**src/rtl/cpu_ctrl_pkg.sv**
```systemverilog
`default_nettype none
// ============================================================================
// Module   : cpu_ctrl_pkg
// Brief    : Opcodes, ALU operation codes, sequencer states, instruction
//            classes and the opcode-to-ALU_op mapping shared by the control unit.
// Revision : 1.0
// ============================================================================
package cpu_ctrl_pkg;

    localparam logic [4:0] C_OP_LD   = 5'b00000;
    localparam logic [4:0] C_OP_LDI  = 5'b00001;
    localparam logic [4:0] C_OP_ST   = 5'b00010;
    localparam logic [4:0] C_OP_ADD  = 5'b00011;
    localparam logic [4:0] C_OP_SUB  = 5'b00100;
    localparam logic [4:0] C_OP_AND  = 5'b00101;
    localparam logic [4:0] C_OP_OR   = 5'b00110;
    localparam logic [4:0] C_OP_ROR  = 5'b00111;
    localparam logic [4:0] C_OP_ROL  = 5'b01000;
    localparam logic [4:0] C_OP_SHR  = 5'b01001;
    localparam logic [4:0] C_OP_SHRA = 5'b01010;
    localparam logic [4:0] C_OP_SHL  = 5'b01011;
    localparam logic [4:0] C_OP_ADDI = 5'b01100;
    localparam logic [4:0] C_OP_ANDI = 5'b01101;
    localparam logic [4:0] C_OP_ORI  = 5'b01110;
    localparam logic [4:0] C_OP_MUL  = 5'b01111;
    localparam logic [4:0] C_OP_DIV  = 5'b10000;
    localparam logic [4:0] C_OP_NEG  = 5'b10001;
    localparam logic [4:0] C_OP_BR   = 5'b10010;
    localparam logic [4:0] C_OP_NOT  = 5'b10011;
    localparam logic [4:0] C_OP_MFHI = 5'b10111;
    localparam logic [4:0] C_OP_MFLO = 5'b11000;
    localparam logic [4:0] C_OP_NOP  = 5'b11010;
    localparam logic [4:0] C_OP_HALT = 5'b11011;

    // Zero is reserved for "no ALU operation" so idle steps drive ALU_op low.
    localparam logic [4:0] C_ALU_NONE = 5'd0;
    localparam logic [4:0] C_ALU_ADD  = 5'd1;
    localparam logic [4:0] C_ALU_SUB  = 5'd2;
    localparam logic [4:0] C_ALU_AND  = 5'd3;
    localparam logic [4:0] C_ALU_OR   = 5'd4;
    localparam logic [4:0] C_ALU_SHR  = 5'd5;
    localparam logic [4:0] C_ALU_SHRA = 5'd6;
    localparam logic [4:0] C_ALU_SHL  = 5'd7;
    localparam logic [4:0] C_ALU_ROR  = 5'd8;
    localparam logic [4:0] C_ALU_ROL  = 5'd9;
    localparam logic [4:0] C_ALU_MUL  = 5'd10;
    localparam logic [4:0] C_ALU_DIV  = 5'd11;
    localparam logic [4:0] C_ALU_NEG  = 5'd12;
    localparam logic [4:0] C_ALU_NOT  = 5'd13;

    // Bit 3 marks an executing step; bits [2:0] are then the step index.
    typedef enum logic [3:0] {
        ST_RST  = 4'b0000,
        ST_HALT = 4'b0001,
        ST_T0   = 4'b1000,
        ST_T1   = 4'b1001,
        ST_T2   = 4'b1010,
        ST_T3   = 4'b1011,
        ST_T4   = 4'b1100,
        ST_T5   = 4'b1101,
        ST_T6   = 4'b1110,
        ST_T7   = 4'b1111
    } state_t;

    typedef enum logic [3:0] {
        CLS_RALU   = 4'd0,
        CLS_IALU   = 4'd1,
        CLS_MULDIV = 4'd2,
        CLS_LD     = 4'd3,
        CLS_ST     = 4'd4,
        CLS_LDI    = 4'd5,
        CLS_BR     = 4'd6,
        CLS_MFHI   = 4'd7,
        CLS_MFLO   = 4'd8,
        CLS_NOP    = 4'd9,
        CLS_HALT   = 4'd10
    } instr_class_t;

    function automatic logic [4:0] alu_op_of(input logic [4:0] opcode);
        case (opcode)
            C_OP_LD, C_OP_LDI, C_OP_ST,
            C_OP_ADD, C_OP_ADDI:        alu_op_of = C_ALU_ADD;
            C_OP_SUB:                   alu_op_of = C_ALU_SUB;
            C_OP_AND, C_OP_ANDI:        alu_op_of = C_ALU_AND;
            C_OP_OR, C_OP_ORI:          alu_op_of = C_ALU_OR;
            C_OP_ROR:                   alu_op_of = C_ALU_ROR;
            C_OP_ROL:                   alu_op_of = C_ALU_ROL;
            C_OP_SHR:                   alu_op_of = C_ALU_SHR;
            C_OP_SHRA:                  alu_op_of = C_ALU_SHRA;
            C_OP_SHL:                   alu_op_of = C_ALU_SHL;
            C_OP_MUL:                   alu_op_of = C_ALU_MUL;
            C_OP_DIV:                   alu_op_of = C_ALU_DIV;
            C_OP_NEG:                   alu_op_of = C_ALU_NEG;
            C_OP_NOT:                   alu_op_of = C_ALU_NOT;
            default:                    alu_op_of = C_ALU_NONE;
        endcase
    endfunction

endpackage
`default_nettype wire

```
**src/rtl/ctrl_decode.sv**
```systemverilog
`default_nettype none
// ============================================================================
// Module   : ctrl_decode
// Brief    : Maps the instruction opcode to an execution class and ALU code.
// Revision : 1.0
// ============================================================================
module ctrl_decode
    import cpu_ctrl_pkg::*;
(
    input  logic [4:0]   opcode,
    output instr_class_t instr_class,
    output logic [4:0]   alu_op
);

    always_comb begin
        instr_class = CLS_NOP;
        case (opcode)
            C_OP_ADD, C_OP_SUB, C_OP_AND, C_OP_OR, C_OP_ROR,
            C_OP_ROL, C_OP_SHR, C_OP_SHRA, C_OP_SHL:    instr_class = CLS_RALU;
            C_OP_ADDI, C_OP_ANDI, C_OP_ORI:             instr_class = CLS_IALU;
            C_OP_MUL, C_OP_DIV:                         instr_class = CLS_MULDIV;
            C_OP_LD:                                    instr_class = CLS_LD;
            C_OP_ST:                                    instr_class = CLS_ST;
            C_OP_LDI:                                   instr_class = CLS_LDI;
            C_OP_BR:                                    instr_class = CLS_BR;
            C_OP_MFHI:                                  instr_class = CLS_MFHI;
            C_OP_MFLO:                                  instr_class = CLS_MFLO;
            C_OP_HALT:                                  instr_class = CLS_HALT;
            default:                                    instr_class = CLS_NOP;
        endcase
    end

    assign alu_op = alu_op_of(opcode);

endmodule
`default_nettype wire

```
**src/rtl/control_sequencer.sv**
```systemverilog
`default_nettype none
// ============================================================================
// Module   : control_sequencer
// Brief    : Hardwired T0-T7 step sequencer producing datapath strobes.
// Revision : 1.0
// ============================================================================
module control_sequencer
    import cpu_ctrl_pkg::*;
(
    input  logic        clock,
    input  logic        clear,
    input  logic [31:0] IR,
    input  logic        CON,
    input  logic        Stop,
    output logic        Gra,
    output logic        Grb,
    output logic        Grc,
    output logic        Rin,
    output logic        Rout,
    output logic        BAout,
    output logic        PCin,
    output logic        PCout,
    output logic        IncPC,
    output logic        IRin,
    output logic        Yin,
    output logic        Zin,
    output logic        Zhighout,
    output logic        Zlowout,
    output logic        HIin,
    output logic        HIout,
    output logic        LOin,
    output logic        LOout,
    output logic        MARin,
    output logic        MDRin,
    output logic        MDRout,
    output logic        Read,
    output logic        Write,
    output logic        Cout,
    output logic        CONin,
    output logic [4:0]  ALU_op,
    output logic        Run
);

    state_t       r_state;
    instr_class_t w_cls;
    logic [4:0]   w_alu_op;
    logic [2:0]   w_step;
    logic         w_in_run;
    state_t       w_end_state;
    logic         w_unused_ir;

    // Register fields feed the select/encode logic directly, not the sequencer.
    assign w_unused_ir = ^IR[26:0];

    ctrl_decode u_decode (
        .opcode      (IR[31:27]),
        .instr_class (w_cls),
        .alu_op      (w_alu_op)
    );

    assign w_step      = r_state[2:0];
    assign w_in_run    = r_state[3];
    assign w_end_state = Stop ? ST_HALT : ST_T0;

    always_ff @(posedge clock or negedge clear) begin
        if (!clear) begin
            r_state <= ST_RST;
        end else begin
            case (r_state)
                ST_RST:  r_state <= ST_T0;
                ST_T0:   r_state <= ST_T1;
                ST_T1:   r_state <= ST_T2;
                ST_T2:   r_state <= ST_T3;
                ST_T3: begin
                    case (w_cls)
                        CLS_HALT:                     r_state <= ST_HALT;
                        CLS_MFHI, CLS_MFLO, CLS_NOP:  r_state <= w_end_state;
                        default:                      r_state <= ST_T4;
                    endcase
                end
                ST_T4:   r_state <= ST_T5;
                ST_T5: begin
                    case (w_cls)
                        CLS_RALU, CLS_IALU, CLS_LDI:  r_state <= w_end_state;
                        default:                      r_state <= ST_T6;
                    endcase
                end
                ST_T6: begin
                    case (w_cls)
                        CLS_MULDIV, CLS_BR:           r_state <= w_end_state;
                        default:                      r_state <= ST_T7;
                    endcase
                end
                ST_T7:   r_state <= w_end_state;
                ST_HALT: r_state <= ST_HALT;
                default: r_state <= ST_RST;
            endcase
        end
    end

    // Strobes are decoded from the state so clear silences them without a clock.
    always_comb begin
        Gra = 1'b0; Grb = 1'b0; Grc = 1'b0; Rin = 1'b0; Rout = 1'b0; BAout = 1'b0;
        PCin = 1'b0; PCout = 1'b0; IncPC = 1'b0; IRin = 1'b0; Yin = 1'b0; Zin = 1'b0;
        Zhighout = 1'b0; Zlowout = 1'b0; HIin = 1'b0; HIout = 1'b0; LOin = 1'b0;
        LOout = 1'b0; MARin = 1'b0; MDRin = 1'b0; MDRout = 1'b0; Read = 1'b0;
        Write = 1'b0; Cout = 1'b0; CONin = 1'b0;
        ALU_op = C_ALU_NONE;
        Run = w_in_run;
        if (w_in_run) begin
            case (w_step)
                3'd0: begin
                    PCout = 1'b1; MARin = 1'b1; IncPC = 1'b1; Zin = 1'b1;
                end
                3'd1: begin
                    Zlowout = 1'b1; PCin = 1'b1; Read = 1'b1; MDRin = 1'b1;
                end
                3'd2: begin
                    MDRout = 1'b1; IRin = 1'b1;
                end
                3'd3: begin
                    case (w_cls)
                        CLS_RALU, CLS_IALU: begin
                            Grb = 1'b1; Rout = 1'b1; Yin = 1'b1;
                        end
                        CLS_MULDIV: begin
                            Gra = 1'b1; Rout = 1'b1; Yin = 1'b1;
                        end
                        CLS_LD, CLS_ST, CLS_LDI: begin
                            Grb = 1'b1; BAout = 1'b1; Yin = 1'b1;
                        end
                        CLS_BR: begin
                            Gra = 1'b1; Rout = 1'b1; CONin = 1'b1;
                        end
                        CLS_MFHI: begin
                            HIout = 1'b1; Gra = 1'b1; Rin = 1'b1;
                        end
                        CLS_MFLO: begin
                            LOout = 1'b1; Gra = 1'b1; Rin = 1'b1;
                        end
                        default: ;
                    endcase
                end
                3'd4: begin
                    case (w_cls)
                        CLS_RALU: begin
                            Grc = 1'b1; Rout = 1'b1; Zin = 1'b1; ALU_op = w_alu_op;
                        end
                        CLS_MULDIV: begin
                            Grb = 1'b1; Rout = 1'b1; Zin = 1'b1; ALU_op = w_alu_op;
                        end
                        CLS_IALU, CLS_LD, CLS_ST, CLS_LDI: begin
                            Cout = 1'b1; Zin = 1'b1; ALU_op = w_alu_op;
                        end
                        CLS_BR: begin
                            PCout = 1'b1; Yin = 1'b1;
                        end
                        default: ;
                    endcase
                end
                3'd5: begin
                    case (w_cls)
                        CLS_RALU, CLS_IALU, CLS_LDI: begin
                            Zlowout = 1'b1; Gra = 1'b1; Rin = 1'b1;
                        end
                        CLS_MULDIV: begin
                            Zlowout = 1'b1; LOin = 1'b1;
                        end
                        CLS_LD, CLS_ST: begin
                            Zlowout = 1'b1; MARin = 1'b1;
                        end
                        CLS_BR: begin
                            Cout = 1'b1; Zin = 1'b1; ALU_op = C_ALU_ADD;
                        end
                        default: ;
                    endcase
                end
                3'd6: begin
                    case (w_cls)
                        CLS_MULDIV: begin
                            Zhighout = 1'b1; HIin = 1'b1;
                        end
                        CLS_LD: begin
                            Read = 1'b1; MDRin = 1'b1;
                        end
                        CLS_ST: begin
                            Gra = 1'b1; Rout = 1'b1; MDRin = 1'b1;
                        end
                        CLS_BR: begin
                            Zlowout = CON; PCin = CON;
                        end
                        default: ;
                    endcase
                end
                default: begin
                    case (w_cls)
                        CLS_LD: begin
                            MDRout = 1'b1; Gra = 1'b1; Rin = 1'b1;
                        end
                        CLS_ST: Write = 1'b1;
                        default: ;
                    endcase
                end
            endcase
        end
    end

endmodule
`default_nettype wire

```
**config.mk**
```make
export PLATFORM = asap7
export DESIGN_NAME = control_sequencer
export DESIGN_NICKNAME = d
export VERILOG_FILES = /design/src/rtl/cpu_ctrl_pkg.sv /design/src/rtl/ctrl_decode.sv /design/src/rtl/control_sequencer.sv
export SDC_FILE = /design/constraint.sdc
export NUM_CORES = 1
export LEC_CHECK = 0
export ABC_AREA = 1
export BUFFER_PORTS_ARGS = -buffer_cell BUFx2_ASAP7_75t_R
export CAP_MARGIN = 40
export CORE_ASPECT_RATIO = 1.1
export CORE_UTILIZATION = 30
export CORNER = BC
export CTS_CLUSTER_SIZE = 40
export DETAILED_ROUTE_END_ITERATION = 16
export SYNTH_ARGS = -nofsm -noshare
export SYNTH_HDL_FRONTEND = slang
export SYNTH_SLANG_ARGS = --single-unit
```
**constraint.sdc**
```tcl
# times in ps, capacitances in fF
create_clock -name clock -period 333 [get_ports clock]
set_input_delay 49.95 -clock clock [delete_from_list [all_inputs] [get_ports clock]]
set_output_delay 49.95 -clock clock [all_outputs]
set_load 5 [all_outputs]
```
==> reports/qor.yml, run 1 <==
drt:
  drc: 0
  drt_first_pass_iters: 3
  post_drt_wl_per_cell_um: 1.52
  initialDrtViolationCount: 22
  avgViaCountPerCell: 5.61
  vias: 1560
  drt_wl_total_um: 423
  ant_nets: 0
logic_synthesis:
  ys_dominant_reg_cell: "DFFASRHQNx1"
  synthCells: 183
  synth_area_um2: 18.3
  ys_ff_latch: 4
  yosysUniqueCellTypes: 30
  synth-simple-area-share: 0.500
  yosysWarnings: 1
  synth_top_area_share: 0.100
  synthTopCellsByArea: "NOR2x1 (10%), NAND2x1 (9.6%), DFFASRHQNx1 (8.3%)"
  synth_comb_area_leader: "simple AND/OR/NAND/NOR gates"
  seq_area_frac_synth: 0.0829
  avgSynthCellArea_um2: 0.100
  synth_xor_area_frac: 0
  async_flop_share: 1.00
  synth-compound-area-share: 0.287
  synth_top_area_cell: "NOR2x1"
  ys_top_cells_by_count: "INVx1 (21), NOR2x1 (21), NAND2x1 (20), AND2x2 (16), AO21x1 (15)"
  synth_fa_ha_area_frac: 0
final_layout:
  nNetsFinal: 256
  top_register: "r_state"
  fillers: 338
  largestRegisters: "r_state (4)"
  regArea_um2: 1.52
  multi_input_area_um2: 14.4
  area_growth_pct: 21.3
  final_layout_size_suffix_gt1_frac: 0.376
  diodes: 0
  largest_reg_flops: 4
power_and_ir_drop:
  pwr_density_cell_mw_per_mm2: 14800
  irDropWorstVdd_mv: 2.75
  leakagePower_nw: 13.8
critical_path:
  required_ps: 283
  cp_top_family: "simple AND/OR/NAND/NOR gates"
  cp_num_buf_inv: 3
  crit_type: "flop to output port"
  critical_path.startpoint_type: "flop"
  path_cells: "INVx1, NOR2x1, AND2x4, INVx1, NOR2x1, AO32x1, BUFx2"
  slowest_delay_ps: 59
  crit_slowest_cell: "DFFASRHQNx1"
  cp_max_fo: 7
  r2r-start: "r_state[2]"
  cp-end-kind: "output port"
  cp.arrival_ps: 248
  crit_start: "r_state[2]"
clock_network:
  cts_resized: 0
  clock_latency_ps: 25
  postCtsSetupRepairBufs: 0
  cts_made_buffers: 3
  ctsHoldBuffers: 0
  h-tree-depth: 1
  clock_sinks: 4
  clockBufferDepth: 2
  cts_tree: "built"
  clk_pin_slew_worst_paths_ps: 7
  clockRootBuffer: "BUFx2"
place:
  io_buffers: 38
  gp_congestion: 0.532
  hpwl_um: 362
run:
  drv_cap: 0
floorplanning:
  die_x_um: 9.45
  pin_count: 67
  dieArea_um2: 96.3
  die_y_um: 10.2
  core_area_um2: 59.9
  rows: 30
  start_util: 0.305
worst_hold_path:
  hp-class: "input pin to async pin"
sta:
  finalSetupViolCount: 0
  timing.fmax_ghz: 3.35
  hold_viol: 0
  final_max_slew_viol_count: 0
  rsz0062_at_grt: "false"
  tightest_slew_ps: 50.3
  max-slew-margin-rel: 0.843
  tns_ps: 0
  clock_skew_ps: 0.955
  finalCritPeriodShare: 0.895
  fin_crit_ps: 298
  hold_ws_ps: 18.7
grt:
  grt_max_degree: 12
  grtUsageTotal: 0.0552
  grt_pass1_wl_um: 705
  grt_overflow: 0
  grt_pass1_vias: 1509
outcome:
  outcome: "finished, final reports clean"
## stage by stage
stage	instance area (um2)	std cells	util	worst slack, ps	power [mW]
2_1_floorplan	18.4	186	-	74.3	0.267
3_3_place_gp	22.0	275	0.367	42.6	0.309
3_5_place_dp	22.0	275	0.367	41.6	0.310
4_1_cts	22.2	278	0.370	34.8	0.329
5_1_grt	22.2	278	0.370	25.0	0.340
6_report	22.2	278	0.370	34.9	0.328
## final timing paths
path                       slack [ps]         end  depth (start not counted)
min in group clock                 56  r_state[3]                          4
setup / recovery                   35         Grb                          7
hold / removal                     19  r_state[1]                          1
setup reg to reg                  124  r_state[3]                          8
max in group asynchronous         304  r_state[2]                          1
hold reg to reg                    75  r_state[0]                          4
## logic make-up after synthesis
kind of cell | Yosys count
other | 2
AND/OR/NAND/NOR | 92
flip-flops | 4
buffers and inverters | 36
AO/OA/AOI/OAI | 49
## cell type report
class | instances | share of cell area
tie | 5 | 0.00986
inverter | 26 | 0.0552
tap | 60 | 0.0788
timing repair buffer | 39 | 0.129
clock buffer | 3 | 0.00986
multi-input combinational | 141 | 0.649
sequential | 4 | 0.0683
## cell usage in the layout, fill, tap and decap left out, drive strengths merged
cell	instances
AO21	15
NOR2	26
OR5	4
AO221	1
OA211	1
INV	26
OAI21	12
AND2	21
AO32	3
OR4	1
AND3	11
NAND2	23
AND5	2
NAND3	2
TIELO	1
DFFASRHQN	4
BUF	42
AO22	1
OR3	1
TIEHI	4
AOI21	11
OA21	5
AND4	1
## where the power goes
part,total [mW],internal [mW],switching [mW]
clock,0.0189,0.0118,0.00703
combinational,0.264,0.0996,0.164
sequential,0.0452,0.0303,0.0149
## routing by layer
layer  wire [um]  global-route usage  share of wire
M7             0                   0              0
M6             0                   0              0
M5            12              0.0136          0.028
M4            29              0.0103          0.069
M3           204               0.111           0.48
M2           177               0.131           0.42
No activity file was read; power rests on OpenSTA's default activity.
==> run 2, diff against run 1 <==
--- a/config.mk
+++ b/config.mk
@@ -13,6 +13,7 @@
 export CORNER = BC
 export CTS_CLUSTER_SIZE = 40
 export DETAILED_ROUTE_END_ITERATION = 16
+export MAX_ROUTING_LAYER = M5
 export SYNTH_ARGS = -nofsm -noshare
 export SYNTH_HDL_FRONTEND = slang
 export SYNTH_SLANG_ARGS = --single-unit
==> run 2 against run 1 <==
Effect of this change:
- non-clock buffer count unchanged
- register-to-register slack about the same
- clock skew about the same
- die area unchanged
- largest power group unchanged
==> reports/qor.yml, run 2 (synthesis results as in run 1) <==
final_layout:
  design_area_um2: 22.2  # unchanged
  diodes: 0  # unchanged
  regArea_um2: 1.52  # unchanged
  top_register: "r_state"
  multi_input_area_um2: 14.4  # unchanged
  area_growth_pct: 21.3  # unchanged
  largestRegisters: "r_state (4)"
  stdcell_count: 278  # unchanged
  final_layout_size_suffix_gt1_frac: 0.376  # unchanged
  final_cell_mix: "BUFx2 (41), INVx1 (21), NOR2x1 (21)"
  largest_reg_flops: 4  # unchanged
  final_common_cell: "BUFx2"
  nNetsFinal: 256  # unchanged
  fillers: 338  # unchanged
clock_network:
  clockBufferDepth: 2  # unchanged
  cts_resized: 0  # unchanged
  cts_made_buffers: 3  # unchanged
  h-tree-depth: 1  # unchanged
  clock_latency_ps: 25  # about the same
  ctsHoldBuffers: 0  # unchanged
  clk_pin_slew_worst_paths_ps: 7  # about the same
  postCtsSetupRepairBufs: 0  # unchanged
  cts_tree: "built"
  clock_sinks: 4  # unchanged
  clockRootBuffer: "BUFx2"
power_and_ir_drop:
  p_int_uw: 142  # about the same
  pwr_density_cell_mw_per_mm2: 14800  # about the same
  leakagePower_nw: 13.8  # unchanged
  combPwrFrac: 0.805  # about the same
  irDropWorstVdd_mv: 2.76  # +0.23%
  seq_power_share: 0.138  # about the same
  p_sw_uw: 186  # about the same
  power.total_uw: 328  # about the same
  switching_share: 0.568  # about the same
  p_clk_frac: 0.058  # about the same
outcome:
  outcome: "finished, final reports clean"
place:
  place_inst: 275  # unchanged
  io_buffers: 38  # unchanged
  hpwl_um: 362  # unchanged
  pre_cts_slack_ps: 41.5  # -0.109 ps
  placed_area_um2: 22.0  # unchanged
  gp_congestion: 0.591  # +11%
floorplanning:
  dieArea_um2: 96.3  # unchanged
  die_x_um: 9.45  # unchanged
  pin_count: 67  # unchanged
  die_y_um: 10.2  # unchanged
  core_area_um2: 59.9  # unchanged
  start_util: 0.305  # unchanged
  rows: 30  # unchanged
critical_path:
  ff2ff_path_depth: 8  # unchanged
  cp.arrival_ps: 248  # about the same
  required_ps: 283  # about the same
  cp-end-kind: "output port"
  critical_path.startpoint_type: "flop"
  cp_max_fo: 7  # unchanged
  crit_type: "flop to output port"
worst_hold_path:
  hp-class: "input pin to async pin"
sta:
  final_max_slew_viol_count: 0  # unchanged
  tightest_slew_ps: 49.9  # -0.324 ps
  max-slew-margin-rel: 0.844  # +0.00101
  finalSetupViolCount: 0  # unchanged
  timing.fmax_ghz: 3.36  # +0.22%
  clock_skew_ps: 0.954  # -0.0000400 ps
  tns_ps: 0  # unchanged
  fin_crit_ps: 297  # -0.662 ps
  hold_viol: 0  # unchanged
  worst_slack_ps: 35.5  # +0.662 ps
  rsz0062_at_grt: "false"
  finalCritPeriodShare: 0.893  # -0.00199
drt:
  initialDrtViolationCount: 12  # -45%
  vias: 1580  # +1.3%
  drt_wl_total_um: 422  # -0.24%
  avgViaCountPerCell: 5.68  # +1.3%
  drt_first_pass_iters: 2  # -1
  post_drt_wl_per_cell_um: 1.52  # -0.24%
  drc: 0  # unchanged
  ant_nets: 0  # unchanged
grt:
  use_m3: 0.111  # -0.000334
  grt_use_m4: 0.00991  # -0.000431
  grt_overflow: 0  # unchanged
  grt_max_degree: 12  # unchanged
  use_m2: 0.131  # unchanged
  busiest_layer: "M2"
  grt_pass1_vias: 1516  # +0.46%
  grt_pass1_wl_um: 702  # -0.43%
  grtUsageTotal: 0.0718  # +0.0166
run:
  drv_cap: 0  # unchanged
run 2: cell counts in the layout (fill, tap and decap cells not counted):
No cell type changed its count.
run 2: worst paths after layout:
| check | startpoint | endpoint | slack [ps] |
|---|---|---|---|
| worst max-delay path | r_state[2] | Grb | 36 |
| worst min-delay path | clear | r_state[1] | 19 |
| worst max register to register | r_state[2] | r_state[3] | 124 |
| worst min register to register | r_state[0] | r_state[0] | 75 |
| max in group asynchronous | clear | r_state[2] | 304 |
| min in group clock | Stop | r_state[3] | 56 |
run 2: per-layer routing:
metal  wire [um]  share of wire  up-vias
M3           203           0.48       56
M7             0              0        -
M6             0              0        0
M1             -              -      671
M2           179           0.42      838
M4            27          0.064       15
M5            12          0.028        0
run 2: cell type report:
class                      instances  area share
sequential                         4      0.0683
timing repair buffer              39       0.129
inverter                          26      0.0552
tie                                5     0.00986
clock buffer                       3     0.00986
multi-input combinational        141       0.649
tap                               60      0.0788
run 2: power by group through the flow:
stage	sequential [mW]	clock (mW)	combinational [mW]
finish	0.0452	0.0189	0.264
global route	0.0461	0.0197	0.274
CTS	0.0451	0.0192	0.265
detailed placement	0.0454	0	0.264
global placement	0.0454	0	0.264
floorplan	0.0375	0	0.229
run 2: stage by stage:
step | hold slack, ps | utilization
floorplan | 33.0 | -
global placement | 47.0 | 0.367
detailed placement | 47.3 | 0.367
CTS | 18.6 | 0.370
global route | 18.6 | 0.370
finish | 18.7 | 0.370
run 2: critical path, cell delays in order (launching register included):
cell and delay, ps:
DFFASRHQNx1 59, INVx1 31, NOR2x1 27, AND2x4 26, INVx1 18, NOR2x1 16
AO32x1 25, BUFx2 19
==> run 3, diff against run 2 <==
--- a/config.mk
+++ b/config.mk
@@ -14,6 +14,9 @@
 export CTS_CLUSTER_SIZE = 40
 export DETAILED_ROUTE_END_ITERATION = 16
 export MAX_ROUTING_LAYER = M5
+export SKIP_LAST_GASP = 1
 export SYNTH_ARGS = -nofsm -noshare
 export SYNTH_HDL_FRONTEND = slang
+export SYNTH_HIERARCHICAL = 1
+export SYNTH_MINIMUM_KEEP_SIZE = 0
 export SYNTH_SLANG_ARGS = --single-unit
==> run 3 against run 2 <==
Effect of this change:
- critical path depth is 4 higher
- clock skew shrank 0.11 ps
- routed wire length increased by 7.1%
- final area up 14%
- final cell count is 9.7% higher
- synthesized cell count is 12% higher
- synthesized area up 18%
- combinational power grew 13%
- die area up 14%
- maximum frequency is 5.7% lower
- non-clock buffer count is 3 higher
- register-to-register slack better by 19 ps
==> reports/qor.yml, run 3 <==
outcome:
  outcome: "finished, final reports clean"
final_layout:
  final_common_cell: "BUFx2"
  final_layout_size_suffix_gt1_frac: 0.407  # +0.0305
  fillers: 390  # +15%
  nNetsFinal: 279  # +9.0%
  final_cell_mix: "BUFx2 (41), NAND2x1 (37), OAI21x1 (23)"
  stdcell_count: 305  # +9.7%
  top_register: "r_state"
  diodes: 0  # unchanged
  utilization: 0.365  # -0.00496
  largest_reg_flops: 4  # unchanged
  largestRegisters: "r_state (4)"
  area_growth_pct: 17.8
grt:
  grt_overflow: 0  # unchanged
  use_m3: 0.110  # -0.000702
  grt_pass1_vias: 1670  # +10%
  grt_pass1_wl_um: 763  # +8.7%
  grtUsageTotal: 0.0682  # -0.00359
  grt_use_m4: 0.00377  # -0.00614
  grt_max_degree: 10  # -2
  busiest_layer: "M2"
  use_m2: 0.121  # -0.0104
critical_path:
  cp-end-kind: "output port"
  cp_max_fo: 9  # +2
  crit_type: "input pin to output port"
  required_ps: 283  # about the same
  ff2ff_path_depth: 6  # -2
  r2r-end: "r_state[0]"
  r2r-start: "r_state[2]"
  regToRegSetupSlack_ps: 143  # +19 ps
  cp.arrival_ps: 265  # +18 ps
  critical_path.startpoint_type: "input pin"
logic_synthesis:
  synth_area_um2: 21.6  # +18%
  synthTopCellsByArea: "NAND2x1 (15%), OAI21x1 (12%), NOR2x1 (7.3%)"
  async_flop_share: 1.00  # unchanged
  yosysMostFrequentCell: "NAND2x1"
  yosysWarnings: 33  # +32
  synthCells: 205  # +12%
  synth_top_area_cell: "NAND2x1"
  seq_area_frac_synth: 0.0703  # -0.0126
  ys_ff_latch: 4  # unchanged
  synth_top_area_share: 0.150  # +0.0497
  ys_dominant_reg_cell: "DFFASRHQNx1"
  yosysUniqueCellTypes: 32  # +6.7%
  avgSynthCellArea_um2: 0.105  # +5.2%
  ys_top_cells_by_count: "NAND2x1 (37), OAI21x1 (23), NOR2x1 (18)"
place:
  io_buffers: 38  # unchanged
  hpwl_um: 404  # +11%
  gp_congestion: 0.613  # +3.7%
  pre_cts_slack_ps: 20.0  # -21.5 ps
  place_inst: 302  # +9.8%
power_and_ir_drop:
  leakagePower_nw: 15.4  # +12%
  pwr_density_cell_mw_per_mm2: 14800  # +0.28%
  irDropWorstVdd_mv: 2.32  # -16%
floorplanning:
  dieArea_um2: 110  # +14%
  core_area_um2: 69.5  # +16%
  start_util: 0.310  # +0.00484
  die_y_um: 10.9  # +6.9%
  rows: 32  # +6.7%
  pin_count: 67  # unchanged
  die_x_um: 10.1  # +6.7%
sta:
  clock_skew_ps: 0.849  # -0.106 ps
  timing.fmax_ghz: 3.17  # -5.7%
  fin_crit_ps: 315  # +17.9 ps
  tightest_slew_ps: 69.5  # +19.6 ps
  worst_slack_ps: 17.6  # -17.9 ps
  final_max_slew_viol_count: 0  # unchanged
  hold_viol: 0  # unchanged
  rsz0062_at_grt: "false"
  max-slew-margin-rel: 0.783  # -0.0611
  tns_ps: 0  # unchanged
  hold_ws_ps: 18.8  # +0.0644 ps
  finalSetupViolCount: 0  # unchanged
  finalCritPeriodShare: 0.947  # +0.0538
clock_network:
  clock_sinks: 4  # unchanged
  clockRootBuffer: "BUFx2"
  cts_tree: "built"
  postCtsSetupRepairBufs: 0  # unchanged
  ctsHoldBuffers: 0  # unchanged
  cts_made_buffers: 3  # unchanged
  cts_resized: 0  # unchanged
  clock_latency_ps: 25  # about the same
  clk_pin_slew_worst_paths_ps: 7  # about the same
  clockBufferDepth: 2  # unchanged
  h-tree-depth: 1  # unchanged
drt:
  vias: 1700  # +7.6%
  drc: 0  # unchanged
  avgViaCountPerCell: 5.57  # -1.9%
  drt_wl_total_um: 452  # +7.1%
  drt_first_pass_iters: 2  # unchanged
  ant_nets: 0  # unchanged
  post_drt_wl_per_cell_um: 1.48  # -2.4%
  initialDrtViolationCount: 6  # -6
run:
  drv_cap: 0  # unchanged
worst_hold_path:
  hp-class: "input pin to async pin"
[run 3: changes by cell type after synthesis, sizes merged, moves of 4 or more]
cell and delta:
AND2 -8, AO21 -7, NAND2 +19, NAND3 +4, OAI21 +11, OR5 -4
[run 3: power by group]
group / internal, mW / switching (mW) / total [mW]
logic: 0.106 / 0.193 / 0.299
registers: 0.0305 / 0.0277 / 0.0582
clock network: 0.0118 / 0.00711 / 0.0189
[run 3: area by class of cell]
cell class	count	area, um2	share of cell area
clock buffer	3	0.219	0.00861
inverter	28	1.57	0.0620
timing repair buffer	42	3.12	0.123
tap	64	1.87	0.0735
multi-input combinational	159	16.9	0.665
sequential	4	1.52	0.0597
tie	5	0.219	0.00861
[run 3: worst max path at each step]
stage          slack (ps)      end  startpoint  depth (start not counted)
2_1_floorplan          50  Zlowout      IR[31]                         12
3_3_place_gp           21      Gra      IR[30]                         11
3_5_place_dp           20      Gra      IR[30]                         11
4_1_cts                20      Gra      IR[30]                         11
5_1_grt                10      Gra      IR[30]                         11
6_report               18      Gra      IR[30]                         11
[run 3: critical path: stages]
cell and delay [ps]:
BUFx2 24, INVx2 16, AND3x2 26, INVx2 7, OAI22x1 17, NOR2x1 28
NAND2x1 23, INVx1 20, NAND2x1 19, NAND3x1 10, BUFx2 21
[run 3: cells by family (layout without fill, tap and decap cells)]
family / after synthesis / after routing / share of synthesized area
AND/OR/NAND/NOR: 105 / 105 / 0.491
buffers and inverters: 40 / 73 / 0.143
flip-flops: 4 / 4 / 0.0703
AO/OA/AOI/OAI: 53 / 53 / 0.285
XOR/XNOR: 1 / 1 / 0.00744
other: 2 / 5 / 0.00406
[run 3: routing by layer]
| layer | wire length [um] | share of wire |
|---|---|---|
| M5 | 18 | 0.040 |
| M7 | 0 | 0 |
| M6 | 0 | 0 |
| M2 | 179 | 0.40 |
| M4 | 24 | 0.053 |
| M3 | 229 | 0.51 |
[run 3: through the flow]
stage	power [mW]	area, um2
3_5_place_dp	0.360	25.2
2_1_floorplan	0.324	21.7
3_3_place_gp	0.360	25.2
5_1_grt	0.392	25.4
6_report	0.376	25.4
4_1_cts	0.379	25.4
